## config.mk

```make
export PLATFORM = asap7
export DESIGN_NAME = ex_mem_pipe_flat
export DESIGN_NICKNAME = d
export VERILOG_FILES = /design/src/rtl/cpu_pkg.sv /design/src/rtl/ex_mem_pipe_if.sv /design/src/rtl/flag_reg.sv /design/src/rtl/ex_mem_pipe.sv /design/src/flat_wrapper.sv
export SDC_FILE = /design/constraint.sdc
export NUM_CORES = 1
export LEC_CHECK = 0
export ABC_AREA = 1
export BUFFER_PORTS_ARGS = -buffer_cell BUFx2_ASAP7_75t_R
export CAP_MARGIN = 5
export CORE_MARGIN = 1
export CORE_UTILIZATION = 55
export CORNER = BC
export CTS_BUF_LIST = BUFx4_ASAP7_75t_R
export DETAILED_ROUTE_END_ITERATION = 8
export GPL_TIMING_DRIVEN = 0
export PLACE_DENSITY = 0.89
export RECOVER_POWER = 25
export SLEW_MARGIN = 20
export SYNTH_ARGS = -nofsm -noshare
export SYNTH_HDL_FRONTEND = slang
export SYNTH_SLANG_ARGS = --single-unit
```

## constraint.sdc

```tcl
# times in ps, capacitances in fF
create_clock -name clk -period 220 [get_ports clk]
set_input_delay 0 -clock clk [delete_from_list [all_inputs] [get_ports clk]]
set_output_delay 0 -clock clk [all_outputs]
set_load 2 [all_outputs]
```

## src/rtl/cpu_pkg.sv

```systemverilog
// cpu_pkg: shared definitions for the 16-bit CPU datapath.
//   - DW_DEFAULT / RW_DEFAULT: default datapath and register-index widths
//   - OP_*: 4-bit opcode encodings
//   - flag_class_e / flag_class(): how an opcode affects the Z/V/N flags
//   - pipe_state_e: run/halt state of the EX->MEM stage
// Build option: FLAG_FWD_EN (see ex_mem_pipe.sv) uses nothing extra from here.
package cpu_pkg;

  localparam int DW_DEFAULT = 16;
  localparam int RW_DEFAULT = 4;

  localparam logic [3:0] OP_ADD    = 4'h0;
  localparam logic [3:0] OP_SUB    = 4'h1;
  localparam logic [3:0] OP_XOR    = 4'h2;
  localparam logic [3:0] OP_RED    = 4'h3;
  localparam logic [3:0] OP_SLL    = 4'h4;
  localparam logic [3:0] OP_SRA    = 4'h5;
  localparam logic [3:0] OP_ROR    = 4'h6;
  localparam logic [3:0] OP_PADDSB = 4'h7;
  localparam logic [3:0] OP_LW     = 4'h8;
  localparam logic [3:0] OP_SW     = 4'h9;
  localparam logic [3:0] OP_LLB    = 4'hA;
  localparam logic [3:0] OP_LHB    = 4'hB;
  localparam logic [3:0] OP_B      = 4'hC;
  localparam logic [3:0] OP_BR     = 4'hD;
  localparam logic [3:0] OP_PCS    = 4'hE;
  localparam logic [3:0] OP_HLT    = 4'hF;

  typedef enum logic [1:0] {
    FL_NONE = 2'd0,
    FL_Z    = 2'd1,
    FL_ALL  = 2'd2
  } flag_class_e;

  typedef enum logic {
    ST_RUN    = 1'b0,
    ST_HALTED = 1'b1
  } pipe_state_e;

  // PADDSB deliberately falls into FL_NONE: a saturated zero must not set Z.
  function automatic flag_class_e flag_class(input logic [3:0] opcode);
    case (opcode)
      OP_ADD, OP_SUB:                 flag_class = FL_ALL;
      OP_XOR, OP_SLL, OP_SRA, OP_ROR: flag_class = FL_Z;
      default:                        flag_class = FL_NONE;
    endcase
  endfunction

endpackage

```

## src/rtl/ex_mem_pipe_if.sv

```systemverilog
// ex_mem_pipe_if: EX-side inputs and MEM-side outputs of the EX->MEM stage.
//   ex_*  : instruction presented by EX (valid, opcode, ALU result, overflow,
//           store data, destination, writeback/load/store enables)
//   mem_* : registered copy handed to MEM (enables already gated by valid)
// Modports: master drives ex_* and observes mem_*; slave is the pipe stage.
interface ex_mem_pipe_if #(
  parameter int DW = cpu_pkg::DW_DEFAULT,
  parameter int RW = cpu_pkg::RW_DEFAULT
);
  logic          ex_valid;
  logic [3:0]    ex_opcode;
  logic [DW-1:0] ex_alu_out;
  logic          ex_ovfl;
  logic [DW-1:0] ex_store_data;
  logic [RW-1:0] ex_rd;
  logic          ex_reg_wr;
  logic          ex_mem_rd;
  logic          ex_mem_wr;

  logic          mem_valid;
  logic [DW-1:0] mem_alu_out;
  logic [DW-1:0] mem_store_data;
  logic [RW-1:0] mem_rd;
  logic          mem_reg_wr;
  logic          mem_mem_rd;
  logic          mem_mem_wr;

  modport master (
    output ex_valid, ex_opcode, ex_alu_out, ex_ovfl, ex_store_data,
           ex_rd, ex_reg_wr, ex_mem_rd, ex_mem_wr,
    input  mem_valid, mem_alu_out, mem_store_data, mem_rd,
           mem_reg_wr, mem_mem_rd, mem_mem_wr
  );

  modport slave (
    input  ex_valid, ex_opcode, ex_alu_out, ex_ovfl, ex_store_data,
           ex_rd, ex_reg_wr, ex_mem_rd, ex_mem_wr,
    output mem_valid, mem_alu_out, mem_store_data, mem_rd,
           mem_reg_wr, mem_mem_rd, mem_mem_wr
  );
endinterface

```

## src/rtl/flag_reg.sv

```systemverilog
// flag_reg: architectural Z/V/N flag register.
//   clk, rst      : clock, synchronous active-high reset
//   accept        : the instruction in EX is being taken this edge
//   fclass        : flag-update class of that instruction's opcode
//   result, ovfl  : ALU result and signed-overflow bit
//   flag_z/v/n    : registered flags
//   next_z/v/n    : (FLAG_FWD_EN only) value the flags take on this edge
module flag_reg
  import cpu_pkg::*;
#(
  parameter int DW = DW_DEFAULT
) (
  input  logic          clk,
  input  logic          rst,
  input  logic          accept,
  input  flag_class_e   fclass,
  input  logic [DW-1:0] result,
  input  logic          ovfl,
  output logic          flag_z,
  output logic          flag_v,
  output logic          flag_n
`ifdef FLAG_FWD_EN
  ,
  output logic          next_z,
  output logic          next_v,
  output logic          next_n
`endif
);

  logic nz, nv, nn;

  // Reset is folded into the next-state so the forwarded view also reads 0.
  always_comb begin
    nz = flag_z;
    nv = flag_v;
    nn = flag_n;
    if (rst) begin
      nz = 1'b0;
      nv = 1'b0;
      nn = 1'b0;
    end else if (accept) begin
      case (fclass)
        FL_ALL: begin
          nz = (result == '0);
          nv = ovfl;
          nn = result[DW-1];
        end
        FL_Z:    nz = (result == '0);
        default: ;
      endcase
    end
  end

  always_ff @(posedge clk) begin
    if (rst) begin
      flag_z <= 1'b0;
      flag_v <= 1'b0;
      flag_n <= 1'b0;
    end else begin
      flag_z <= nz;
      flag_v <= nv;
      flag_n <= nn;
    end
  end

`ifdef FLAG_FWD_EN
  assign next_z = nz;
  assign next_v = nv;
  assign next_n = nn;
`endif

endmodule

```

## src/rtl/ex_mem_pipe.sv

```systemverilog
// ex_mem_pipe: EX->MEM pipeline register of the 16-bit CPU.
//   clk, rst          : clock, synchronous active-high reset
//   stall             : hold every stage register and the flags
//   flush             : turn the incoming instruction into a bubble
//   bus (slave)       : ex_* instruction in, mem_* registered instruction out
//   flag_z/v/n        : architectural flags
//   halted            : sticky, set once an HLT has been accepted
// Build option FLAG_FWD_EN adds fwd_flag_z/v/n, the flag values that will be
// held after the current edge, so a branch can see the flags set by the
// instruction just ahead of it without waiting a cycle.
module ex_mem_pipe
  import cpu_pkg::*;
#(
  parameter int DW = DW_DEFAULT,
  parameter int RW = RW_DEFAULT
) (
  input  logic        clk,
  input  logic        rst,
  input  logic        stall,
  input  logic        flush,
  ex_mem_pipe_if.slave bus,
  output logic        flag_z,
  output logic        flag_v,
  output logic        flag_n,
  output logic        halted
`ifdef FLAG_FWD_EN
  ,
  output logic        fwd_flag_z,
  output logic        fwd_flag_v,
  output logic        fwd_flag_n
`endif
);

  pipe_state_e state_q, state_d;
  logic        accept;
  logic        is_hlt;

  assign is_hlt = (bus.ex_opcode == OP_HLT);
  assign accept = bus.ex_valid & ~stall & ~flush & (state_q == ST_RUN);
  assign halted = (state_q == ST_HALTED);

  always_ff @(posedge clk) begin
    if (rst) state_q <= ST_RUN;
    else     state_q <= state_d;
  end

  // accept already excludes flush, so a flushed HLT never halts.
  always_comb begin
    state_d = state_q;
    if (state_q == ST_RUN && accept && is_hlt) state_d = ST_HALTED;
  end

  // Enables are gated by accept so bubbles never write; HLT travels down as
  // a valid instruction with every enable forced low. Data fields only load
  // while running, so a halted stage ignores whatever EX presents.
  always_ff @(posedge clk) begin
    if (rst) begin
      bus.mem_valid      <= 1'b0;
      bus.mem_alu_out    <= '0;
      bus.mem_store_data <= '0;
      bus.mem_rd         <= '0;
      bus.mem_reg_wr     <= 1'b0;
      bus.mem_mem_rd     <= 1'b0;
      bus.mem_mem_wr     <= 1'b0;
    end else if (flush) begin
      bus.mem_valid  <= 1'b0;
      bus.mem_reg_wr <= 1'b0;
      bus.mem_mem_rd <= 1'b0;
      bus.mem_mem_wr <= 1'b0;
    end else if (!stall) begin
      bus.mem_valid  <= accept;
      bus.mem_reg_wr <= accept & bus.ex_reg_wr & ~is_hlt;
      bus.mem_mem_rd <= accept & bus.ex_mem_rd & ~is_hlt;
      bus.mem_mem_wr <= accept & bus.ex_mem_wr & ~is_hlt;
      if (state_q == ST_RUN) begin
        bus.mem_alu_out    <= bus.ex_alu_out;
        bus.mem_store_data <= bus.ex_store_data;
        bus.mem_rd         <= bus.ex_rd;
      end
    end
  end

  flag_reg #(.DW(DW)) u_flag_reg (
    .clk    (clk),
    .rst    (rst),
    .accept (accept),
    .fclass (flag_class(bus.ex_opcode)),
    .result (bus.ex_alu_out),
    .ovfl   (bus.ex_ovfl),
    .flag_z (flag_z),
    .flag_v (flag_v),
    .flag_n (flag_n)
`ifdef FLAG_FWD_EN
    ,
    .next_z (fwd_flag_z),
    .next_v (fwd_flag_v),
    .next_n (fwd_flag_n)
`endif
  );

endmodule

```

## src/flat_wrapper.sv

```systemverilog
// flat-port wrapper written by rule: the top's interface ports become plain ports
module ex_mem_pipe_flat import cpu_pkg::*;
#(
  parameter int DW = DW_DEFAULT,
  parameter int RW = RW_DEFAULT
)
  (clk, rst, stall, flush, flag_z, flag_v, flag_n, halted, bus_ex_valid, bus_ex_opcode, bus_ex_alu_out, bus_ex_ovfl, bus_ex_store_data, bus_ex_rd, bus_ex_reg_wr, bus_ex_mem_rd, bus_ex_mem_wr, bus_mem_valid, bus_mem_alu_out, bus_mem_store_data, bus_mem_rd, bus_mem_reg_wr, bus_mem_mem_rd, bus_mem_mem_wr);
  ex_mem_pipe_if #(.DW(DW), .RW(RW)) bus_i ();
  input  logic clk;
  input  logic rst;
  input  logic stall;
  input  logic flush;
  output logic flag_z;
  output logic flag_v;
  output logic flag_n;
  output logic halted;
  input wire logic [$bits(bus_i.ex_valid)-1:0] bus_ex_valid;
  input wire logic [$bits(bus_i.ex_opcode)-1:0] bus_ex_opcode;
  input wire logic [$bits(bus_i.ex_alu_out)-1:0] bus_ex_alu_out;
  input wire logic [$bits(bus_i.ex_ovfl)-1:0] bus_ex_ovfl;
  input wire logic [$bits(bus_i.ex_store_data)-1:0] bus_ex_store_data;
  input wire logic [$bits(bus_i.ex_rd)-1:0] bus_ex_rd;
  input wire logic [$bits(bus_i.ex_reg_wr)-1:0] bus_ex_reg_wr;
  input wire logic [$bits(bus_i.ex_mem_rd)-1:0] bus_ex_mem_rd;
  input wire logic [$bits(bus_i.ex_mem_wr)-1:0] bus_ex_mem_wr;
  output wire logic [$bits(bus_i.mem_valid)-1:0] bus_mem_valid;
  output wire logic [$bits(bus_i.mem_alu_out)-1:0] bus_mem_alu_out;
  output wire logic [$bits(bus_i.mem_store_data)-1:0] bus_mem_store_data;
  output wire logic [$bits(bus_i.mem_rd)-1:0] bus_mem_rd;
  output wire logic [$bits(bus_i.mem_reg_wr)-1:0] bus_mem_reg_wr;
  output wire logic [$bits(bus_i.mem_mem_rd)-1:0] bus_mem_mem_rd;
  output wire logic [$bits(bus_i.mem_mem_wr)-1:0] bus_mem_mem_wr;
  assign bus_i.ex_valid = bus_ex_valid;
  assign bus_i.ex_opcode = bus_ex_opcode;
  assign bus_i.ex_alu_out = bus_ex_alu_out;
  assign bus_i.ex_ovfl = bus_ex_ovfl;
  assign bus_i.ex_store_data = bus_ex_store_data;
  assign bus_i.ex_rd = bus_ex_rd;
  assign bus_i.ex_reg_wr = bus_ex_reg_wr;
  assign bus_i.ex_mem_rd = bus_ex_mem_rd;
  assign bus_i.ex_mem_wr = bus_ex_mem_wr;
  assign bus_mem_valid = bus_i.mem_valid;
  assign bus_mem_alu_out = bus_i.mem_alu_out;
  assign bus_mem_store_data = bus_i.mem_store_data;
  assign bus_mem_rd = bus_i.mem_rd;
  assign bus_mem_reg_wr = bus_i.mem_reg_wr;
  assign bus_mem_mem_rd = bus_i.mem_mem_rd;
  assign bus_mem_mem_wr = bus_i.mem_mem_wr;
  ex_mem_pipe #(.DW(DW), .RW(RW)) u_core (.clk(clk), .rst(rst), .stall(stall), .flush(flush), .bus(bus_i), .flag_z(flag_z), .flag_v(flag_v), .flag_n(flag_n), .halted(halted));
endmodule
```

==> run metrics, run 1 <==
status finished clean; fin crit share 0.746; required time reported for the critical path endpoint 256 ps; routed length on M4 66 µm; register cell area after layout 12.8 µm²; most common cell after layout, fill and taps aside BUFx2; Root Buffer Master BUFx4; TritonCTS clock tree built; core region area slightly above 50 µm²; fraction of layout instances using a drive strength above 1 0.586; total negative slack 0 ps; Power, Total around 0.00067 W; fraction of power consumed by the clock network 0.256; clock transition time at the flip-flop clock pins of the worst setup and hold paths 19 ps; final global-route overflow total 0; Crit Path Class register to register; Comb power frac 0.246; # clock sinks 44; number of register bits inferred by synthesis between 40 and 50; CTS H-Tree Depth 2; final instance area between 40 and 50 µm²; placed standard-cell area 36.8 µm²; RSZ-0062 raised after global routing false; largest net degree at the start of global routing 13; FF-to-FF path depth 5; total inserted antenna cells 0; wire length of the first global-routing pass 1200 µm; sequential fraction of design power 0.498; Filler cells 191; Yosys Warn Count 1; number of CTS-inserted buffers 5; top fanout value on the critical path 10; number of failing setup endpoints in the final timing report 0; Setup Buffers After CTS 0; setup skew after layout 2.01 ps; switching power as a share of total power 0.267; die area 85.0 µm²; Seq/Total Area, Yosys 0.447; Final Worst Setup Slack between 50 and 60 ps; number of buffers between clock root and the deepest sink 2; slew at the pin closest to its max-slew limit 73.9 ps; biggest area consumer among synthesized cells DFFHQNx1; IO Pins 93; Worst Setup Slack post-DPL 68.4 ps; M2 routed wirelength after detailed routing 234 µm; Synth Cell Area 28.7 µm²; worst ir drop on vdd 4.92 mV; Routability Congestion about 0.54; leakage power of the design between 20 and 30 nW; Die H 9.22 µm; vias per cell 5.69; count of max-cap constraint violations 0; total vias in the final route around 2.7k; post-detailed-route DRC marker count 0; classification of the worst-slack hold path input pin to register; CTS hold repair buffers 96; critical path launch point type register; starting density of the core 0.569; hold depth 4; min Tclk post-route ~160 ps; top-area cell type share of the netlist area 0.447; commonest non-fill, non-tap cells in the layout BUFx2 (195), INVx1 (51), NAND2x1 (49), DFFHQNx1 (44), OA211x2 (37); detailed-placement wirelength estimate 467 µm; width of the chip 9.22 µm; number of standard cells after synthesis 227; number of max-slew violations in the final report 0; combined area of the multi-input logic cells 12.4 µm²; count of different cell masters after synthesis 17; Routed M3 length 391 µm; main area contributors after synthesis DFFHQNx1 (45%), OA211x2 (15%), NAND2x1 (15%), INVx1 (7.8%), NOR2x1 (4.3%); max frequency 6090 MHz; initial DRC count 55; Fin Hold WS 0.378 ps; area overhead of the layout relative to synthesis 55.7%; Avg Inst Size Synth 0.126 µm²; first-pass detailed-route iteration total 3; number of global-route vias before repair 2,790; count of buffers inserted at the top-level ports 91; final WL roughly 740 µm; overall routing resource usage 0.109; number of nets in the synthesized netlist roughly 280; number of cells upsized or downsized after cts 0; switching power total between 0.00015 and 0.0002 W; clock insertion delay at the later pin of the skew report 41 ps; Pwr per Cell Area 15,000 nW/µm²; Row Count 26; Post-DRT Antenna Nets 0; sort of element at the end of the critical path register; Fin. Hold Viols 0; routed wirelength normalized by instance count 1.56 µm; post-layout net count about 470; Slew Limit Headroom 0.769; Internal Dissipation a little under 0.0005 W; Worst EP arrival approximately 200 ps
## area by class of cell
type                            count  share of cell area
Timing Repair Buffer              188               0.307
Sequential cell                    44               0.287
Multi-Input combinational cell    119               0.277
Inverter                           52              0.0519
Tap cell                           52              0.0339
Buffer                             12              0.0264
Clock buffer                        7              0.0160
Clock inverter                      1             0.00131
## power by group through the flow
stage / clock [W] / sequential [W] / combinational (W)
floorplan: 0 / 0.000343 / 0.0000784
global route: 0.000179 / 0.000334 / 0.000171
detailed placement: 0 / 0.000344 / 0.000127
finish: 0.000172 / 0.000334 / 0.000165
global placement: 0 / 0.000344 / 0.000126
CTS: 0.000173 / 0.000334 / 0.000162
## cell families (layout without fill, tap and decap cells)
group / after synthesis / in the layout / synth area share
AND/OR/NAND/NOR: 71 / 71 / 0.237
buffers and inverters: 64 / 260 / 0.122
AO/OA/AOI/OAI: 48 / 48 / 0.194
flip-flops: 44 / 44 / 0.447
## registers in the layout, summed over array words and instances (netlist names)
name,count
u_core.bus.mem_rd,4
u_core.u_flag_reg.flag_n,1
u_core.bus.mem_mem_rd,1
u_core.bus.mem_reg_wr,1
u_core.bus.mem_alu_out,16
u_core.u_flag_reg.flag_v,1
u_core.bus.mem_mem_wr,1
u_core.halted,1
u_core.bus.mem_valid,1
u_core.bus.mem_store_data,16
u_core.u_flag_reg.flag_z,1
## stage by stage
stage                util  std cells
detailed placement  0.731        370
CTS                 0.885        474
floorplan               -        227
global placement    0.731        370
global route        0.886        475
finish              0.886        475
## synthesized netlist by cell type (all sizes together)
master	count
AND2	1
AND4	1
AO21	3
AOI21	7
AOI211	1
BUF	12
DFFHQN	44
INV	52
NAND2	49
NAND3	3
NOR2	14
NOR3	3
OA211	37
## critical path, cell delays in order (launching register included)
cell and delay (ps):
DFFHQNx1 51, NAND2x1 19, NOR3x1 35, AO21x1 29
AOI21x1 9, BUFx2 14
## routing by layer
metal / share of wire / vias up / track usage
M7: 0 / - / 0
M6: 0 / 0 / 0
M5: 0.069 / 0 / 0.0512
M4: 0.089 / 64 / 0.0371
M3: 0.53 / 201 / 0.242
M2: 0.31 / 1340 / 0.196
M1: - / 1099 / -
## path summary, 6_finish.rpt
path,from,endpoint,slack (ps)
worst max register to register,u_core.halted,u_core.u_flag_reg.flag_n,56
worst min register to register,u_core.bus.mem_alu_out[2],u_core.bus.mem_alu_out[2],57
worst max-delay path,u_core.halted,u_core.u_flag_reg.flag_n,56
worst min-delay path,bus_ex_rd[0],u_core.bus.mem_rd[0],0.4
Note: power is estimated with default switching activity, not from simulation.
==> inputs of run 2 (changes only) <==
- CORE_UTILIZATION: 55 -> 46
- PLACE_DENSITY: 0.89 -> 0.8
- clock period: 220 -> 130 ps (I/O delays scaled with it)
==> run 2 against run 1 <==
The flow now finishes with violations (hold timing, setup timing). Clock skew up 0.063 ps. Core utilization fell by 10 points. Routed wire length increased by 2.4%. Worst setup slack worse by 68 ps. Critical endpoint is now u_core.bus.mem_store_data[11].
==> run metrics, run 2 (synthesized netlist as in run 1, its figures left out) <==
number of CTS-inserted buffers 5 (unchanged); Routability Congestion 0.536 (-0.19%); leakage power of the design 28.0 nW (+5.5%); Pwr per Cell Area 24,900 nW/µm² (+66%); Die H 9.90 µm (+7.3%); status finished, violations left; initial DRC count 31 (-44%); Row Count 28 (+7.7%); clock transition time at the flip-flop clock pins of the worst setup and hold paths 19 ps (about the same); Fin. Hold Viols 1 (+1); buffers and inverters on the worst path 2 (+1); Fin Hold WS -0.0793 ps (-0.458 ps); total inserted antenna cells 0 (unchanged); Worst EP arrival 183 ps (-17 ps); # clock sinks 44 (unchanged); routed length on M4 78 µm (+18%); clock insertion delay at the later pin of the skew report 42 ps (about the same); worst ir drop on vdd 8.11 mV (+65%); routing layer with the top usage in global route M3; min Tclk post-route 142 ps (-22.5 ps); count of max-cap constraint violations 0 (unchanged); M4 capacity usage during global routing 0.0426 (+0.00549); area overhead of the layout relative to synthesis 61.9%; fraction of layout instances using a drive strength above 1 0.604 (+0.0174); first-pass detailed-route iteration total 4 (+1); Critical Path Start u_core.halted; critical path capture point u_core.bus.mem_store_data[11]; sequential fraction of design power 0.488 (-0.010); register cell area after layout 12.8 µm² (+0.11%); critical path launch point type register; slack of the worst reg-to-reg path -12 ps (-68 ps); CTS H-Tree Depth 2 (unchanged); Internal Dissipation 0.000843 W (+72%); number of max-slew violations in the final report 0 (unchanged); commonest non-fill, non-tap cells in the layout BUFx2 (196), INVx1 (51), NAND2x1 (48), DFFHQNx1 (43), OA211x2 (37); Final Worst Setup Slack -11.7 ps (-67.5 ps); Slew Limit Headroom 0.815 (+0.0458); overall routing resource usage 0.0974 (-0.0114); setup skew after layout 2.08 ps (+0.0627 ps); width of the chip 9.90 µm (+7.3%); vias per cell 5.60 (-1.6%); registers with the most flip-flops u_core.bus.mem_alu_out: 16 flops, u_core.bus.mem_store_data: 16 flops, u_core.bus.mem_rd: 4 flops; top fanout value on the critical path 5 (-5); classification of the worst-slack hold path input pin to register; cell repeated most along the worst path BUFx6f; FF-to-FF path depth 5 (unchanged); most common cell after layout, fill and taps aside BUFx2; GR Util M2 0.194 (-0.00147); number of buffers between clock root and the deepest sink 2 (unchanged); switching power total 0.000314 W (+75%); fin crit share 1.09 (+0.344); final global-route overflow total 0 (unchanged); count of buffers inserted at the top-level ports 91 (unchanged); Critical Path Stages 5 (unchanged); slowest stage cell, crit path DFFHQNx2; slew at the pin closest to its max-slew limit 59.3 ps (-14.7 ps); wire length of the first global-routing pass 1240 µm (+2.8%); Post-DRT Antenna Nets 0 (unchanged); Routed M3 length 365 µm (-6.6%); cell chain of the critical path BUFx6f > NAND3x2 > BUFx6f > NAND2x1 > OA211x2; origin of the critical flop-to-flop path u_core.halted; routed wirelength normalized by instance count 1.55 µm (-0.71%); fraction of power consumed by the clock network 0.255 (about the same); M3 layer usage reported by global route 0.199 (-0.0437); starting density of the core 0.485 (-0.0844); combined area of the multi-input logic cells 12.8 µm² (+3.9%); Filler cells 311 (+63%); cell class contributing the biggest share of worst-path delay flip-flops; Comb power frac 0.257 (+0.011); post-detailed-route DRC marker count 0 (unchanged); TritonCTS clock tree built; core region area 59.2 µm² (+17%); M2 routed wirelength after detailed routing 274 µm (+17%); detailed-placement wirelength estimate 458 µm (-1.9%); Reg2Reg Capture Point u_core.bus.mem_store_data[11]; Worst Setup Slack post-DPL -17.4 ps (-85.8 ps); number of failing setup endpoints in the final timing report 43 (+43); IO Pins 93 (unchanged); failing checks hold timing, setup timing; final WL 761 µm (+2.4%); sort of element at the end of the critical path register; RSZ-0062 raised after global routing true; Crit Path Class register to register; largest net degree at the start of global routing 13 (unchanged); max frequency 7060 MHz (+16%); total vias in the final route 2,746 (+1.6%); switching power as a share of total power 0.271 (+0.00391); Root Buffer Master BUFx4; number of global-route vias before repair 2,861 (+2.5%); required time reported for the critical path endpoint 171 ps (-85 ps); post-layout net count 482 (+2.3%); Crit path largest cell delay 56 ps (+5 ps); die area 98.0 µm² (+15%)
==> run 2: worst min path at each step <==
stage / startpoint / end / cells after the start
2_1_floorplan: rst / u_core.u_flag_reg.flag_n / 1
3_3_place_gp: rst / u_core.u_flag_reg.flag_n / 2
3_5_place_dp: rst / u_core.u_flag_reg.flag_n / 2
4_1_cts: bus_ex_store_data[0] / u_core.bus.mem_store_data[0] / 4
5_1_grt: bus_ex_rd[3] / u_core.bus.mem_rd[3] / 4
6_report: bus_ex_store_data[4] / u_core.bus.mem_store_data[4] / 4
==> run 2: per-layer routing <==
metal | part of all wire | up-vias
M5 | 0.057 | 0
M1 | - | 1122
M2 | 0.36 | 1381
M6 | 0 | 0
M7 | 0 | -
M4 | 0.10 | 51
M3 | 0.48 | 192
==> run 2: per-stage QoR <==
stage | power (W) | std cells | utilization | instance area (µm²) | setup TNS [ps]
floorplan | 0.000715 | 227 | - | 28.8 | -252
global placement | 0.000797 | 374 | 0.627 | 37.1 | -585
detailed placement | 0.000798 | 374 | 0.627 | 37.1 | -636
CTS | 0.00115 | 484 | 0.775 | 45.9 | -322
global route | 0.00118 | 490 | 0.785 | 46.5 | -537
finish | 0.00116 | 490 | 0.785 | 46.5 | -359
==> run 2: timing repair <==
item | in CTS | in global routing
endpoints found under the hold margin | 43 | 5
endpoints found under the setup margin | 40 | 44
gates cloned | 2 | 1
hold buffers | 96 | 5
gates resized for setup | 6 | 5
setup buffers | 4 | 0
pin swaps | 2 | 2
==> run 2: power by group through the flow <==
stage                     combinational, W  clock [W]  sequential, W
after floorplan                   0.000134          0       0.000581
after CTS                         0.000287   0.000297       0.000565
after global placement            0.000214          0       0.000582
final                             0.000297   0.000295       0.000565
after detailed placement          0.000216          0       0.000582
after global routing              0.000310   0.000308       0.000566
==> run 2: cell type report <==
cell class,instances,area share
Buffer,12,0.0276
Clock buffer,7,0.0154
Clock inverter,1,0.00126
Inverter,52,0.0499
Multi-Input combinational cell,120,0.277
Sequential cell,44,0.277
Tap cell,56,0.0352
Timing Repair Buffer,198,0.318
==> run 2: worst reg2reg max path: stages (launching register included) <==
cell and delay (ps):
DFFHQNx2 56, BUFx6f 20, NAND3x2 13, BUFx6f 20, NAND2x1 7, OA211x2 25
==> inputs of run 3 (changes only) <==
==> constraint.sdc (replaced) <==
# times in ps, capacitances in fF
create_clock -name clk -period 130 [get_ports clk]
set_input_delay 6.5 -clock clk [delete_from_list [all_inputs] [get_ports clk]]
set_output_delay 6.5 -clock clk [all_outputs]
set_load 2 [all_outputs]
==> run 3 against run 2 <==
The flow finishes with violations (setup timing). Final cell count shrank 3.1%. Worst hold slack gained 0.96 ps. Sequential power is essentially flat. Critical path type unchanged. Die area is the same. Clock-buffer cell count is the same.
==> run metrics, run 3 (synthesized netlist as in run 1, its figures left out) <==
status finished, violations left; failing checks setup timing; registers with the most flip-flops u_core.bus.mem_alu_out: 16 flops, u_core.bus.mem_store_data: 16 flops, u_core.bus.mem_rd: 4 flops; Root Buffer Master BUFx4; classification of the worst-slack hold path input pin to register; clock insertion delay at the later pin of the skew report 42 ps (about the same); area overhead of the layout relative to synthesis 58.2%; top fanout value on the critical path 6 (+1); Filler cells 321 (+3.2%); Die H 9.90 µm (unchanged); Cell Count, Final, Fillers Out 475 (-3.1%); count of max-cap constraint violations 0 (unchanged); register cell area after layout 12.8 µm² (unchanged); setup skew after layout 2.43 ps (+0.350 ps); worst ir drop on vdd 8.26 mV (+1.9%); overall routing resource usage 0.0942 (-0.00314); min Tclk post-route 142 ps (+0.501 ps); slew at the pin closest to its max-slew limit 56.9 ps (-2.37 ps); initial DRC count 43 (+39%); Routability Congestion 0.536 (unchanged); Crit Path Class register to register; DP Cell Count 374 (unchanged); TritonCTS clock tree built; total inserted antenna cells 0 (unchanged); fin crit share 1.09 (+0.00386); wire length of the first global-routing pass 1200 µm (-2.9%); RSZ-0062 raised after global routing true; vias per cell 5.63 (+0.53%); sort of element at the end of the critical path register; Post-DRT Antenna Nets 0 (unchanged); max frequency 7030 MHz (-0.35%); total vias in the final route 2,676 (-2.5%); post-layout net count 467 (-3.1%); required time reported for the critical path endpoint 172 ps (about the same); fraction of layout instances using a drive strength above 1 0.589 (-0.0142); core region area 59.2 µm² (unchanged); number of buffers between clock root and the deepest sink 2 (unchanged); number of failing setup endpoints in the final timing report 44 (+2.3%); most common cell after layout, fill and taps aside BUFx2; count of buffers inserted at the top-level ports 91 (unchanged); Power, Total 0.00115 W (-0.98%); width of the chip 9.90 µm (unchanged); final global-route overflow total 0 (unchanged); Row Count 28 (unchanged); combined area of the multi-input logic cells 12.8 µm² (unchanged); Slew Limit Headroom 0.822 (+0.00740); clock transition time at the flip-flop clock pins of the worst setup and hold paths 19 ps (about the same); number of global-route vias before repair 2,772 (-3.1%); largest net degree at the start of global routing 13 (unchanged); IO Pins 93 (unchanged); # clock sinks 44 (unchanged); detailed-placement wirelength estimate 458 µm (unchanged); routed wirelength normalized by instance count 1.53 µm (-1.5%); Fin. Hold Viols 0 (-1); number of max-slew violations in the final report 0 (unchanged); CTS H-Tree Depth 2 (unchanged); Pwr per Cell Area 25,200 nW/µm² (+1.3%); commonest non-fill, non-tap cells in the layout BUFx2 (181), INVx1 (51), NAND2x1 (48), DFFHQNx1 (43), OA211x2 (37); Worst EP arrival 184 ps (about the same); Fin Hold WS 0.877 ps (+0.956 ps); Final Worst Setup Slack -12.2 ps (-0.501 ps); leakage power of the design 27.4 nW (-2.3%); final WL 727 µm (-4.5%); post-detailed-route DRC marker count 0 (unchanged); die area 98.0 µm² (unchanged); critical path launch point type register; number of CTS-inserted buffers 5 (unchanged); starting density of the core 0.485 (unchanged); first-pass detailed-route iteration total 4 (unchanged)
run 3: worst paths after layout:
kind | depth (start not counted) | endpoint | slack [ps] | startpoint
worst min-delay path | 5 | u_core.u_flag_reg.flag_z | 0.9 | bus_ex_opcode[3]
worst max-delay path | 4 | u_core.bus.mem_store_data[10] | -12 | u_core.halted
worst max register to register | 4 | u_core.bus.mem_store_data[10] | -12 | u_core.halted
worst min register to register | 3 | u_core.u_flag_reg.flag_z | 46 | u_core.u_flag_reg.flag_z
run 3: routing by layer:
metal / up-vias / track usage / routed length (µm)
M1: 1091 / - / -
M2: 1358 / 0.192 / 259
M3: 180 / 0.190 / 347
M4: 47 / 0.0397 / 79
M5: 0 / 0.0388 / 41
M6: 0 / 0 / 0
M7: - / 0 / 0
run 3: critical path: stages (launching register included):
cell and delay [ps]:
DFFHQNx2 56, NAND3x2 25, BUFx3 24, NAND2x1 7, OA211x2 26
run 3: what timing repair did:
item / 4_1_cts / 5_1_grt
hold buffers: 86 / 0
hold endpoints to repair: 42 / 0
resized for setup: 6 / 6
setup buffers: 4 / 0
endpoints found under the setup margin: 41 / 44
gates cloned: 2 / 1
pin swaps: 2 / 2
run 3: through the flow:
| stage | worst slack, ps | util | area [µm²] | setup TNS [ps] |
|---|---|---|---|---|
| finish | -12.2 | 0.767 | 45.4 | -373 |
| global route | -14.8 | 0.767 | 45.4 | -504 |
| CTS | -8.97 | 0.762 | 45.1 | -328 |
| detailed placement | -17.4 | 0.627 | 37.1 | -636 |
| global placement | -16.4 | 0.627 | 37.1 | -585 |
| floorplan | -7.20 | - | 28.8 | -252 |
run 3: layout make-up:
cell class              instances  share of cell area
clock buffers                   7              0.0157
plain buffers                  12              0.0289
well taps                      56              0.0360
multi-input cells             120               0.283
clock inverters                 1             0.00128
repair buffers                183               0.301
flip-flops and latches         44               0.283
inverters                      52              0.0511
run 3: where the power goes:
part           internal (W)  switching (W)  total, W
Combinational      0.000161       0.000125  0.000287
Sequential         0.000543      0.0000214  0.000565
Clock              0.000131       0.000163  0.000294
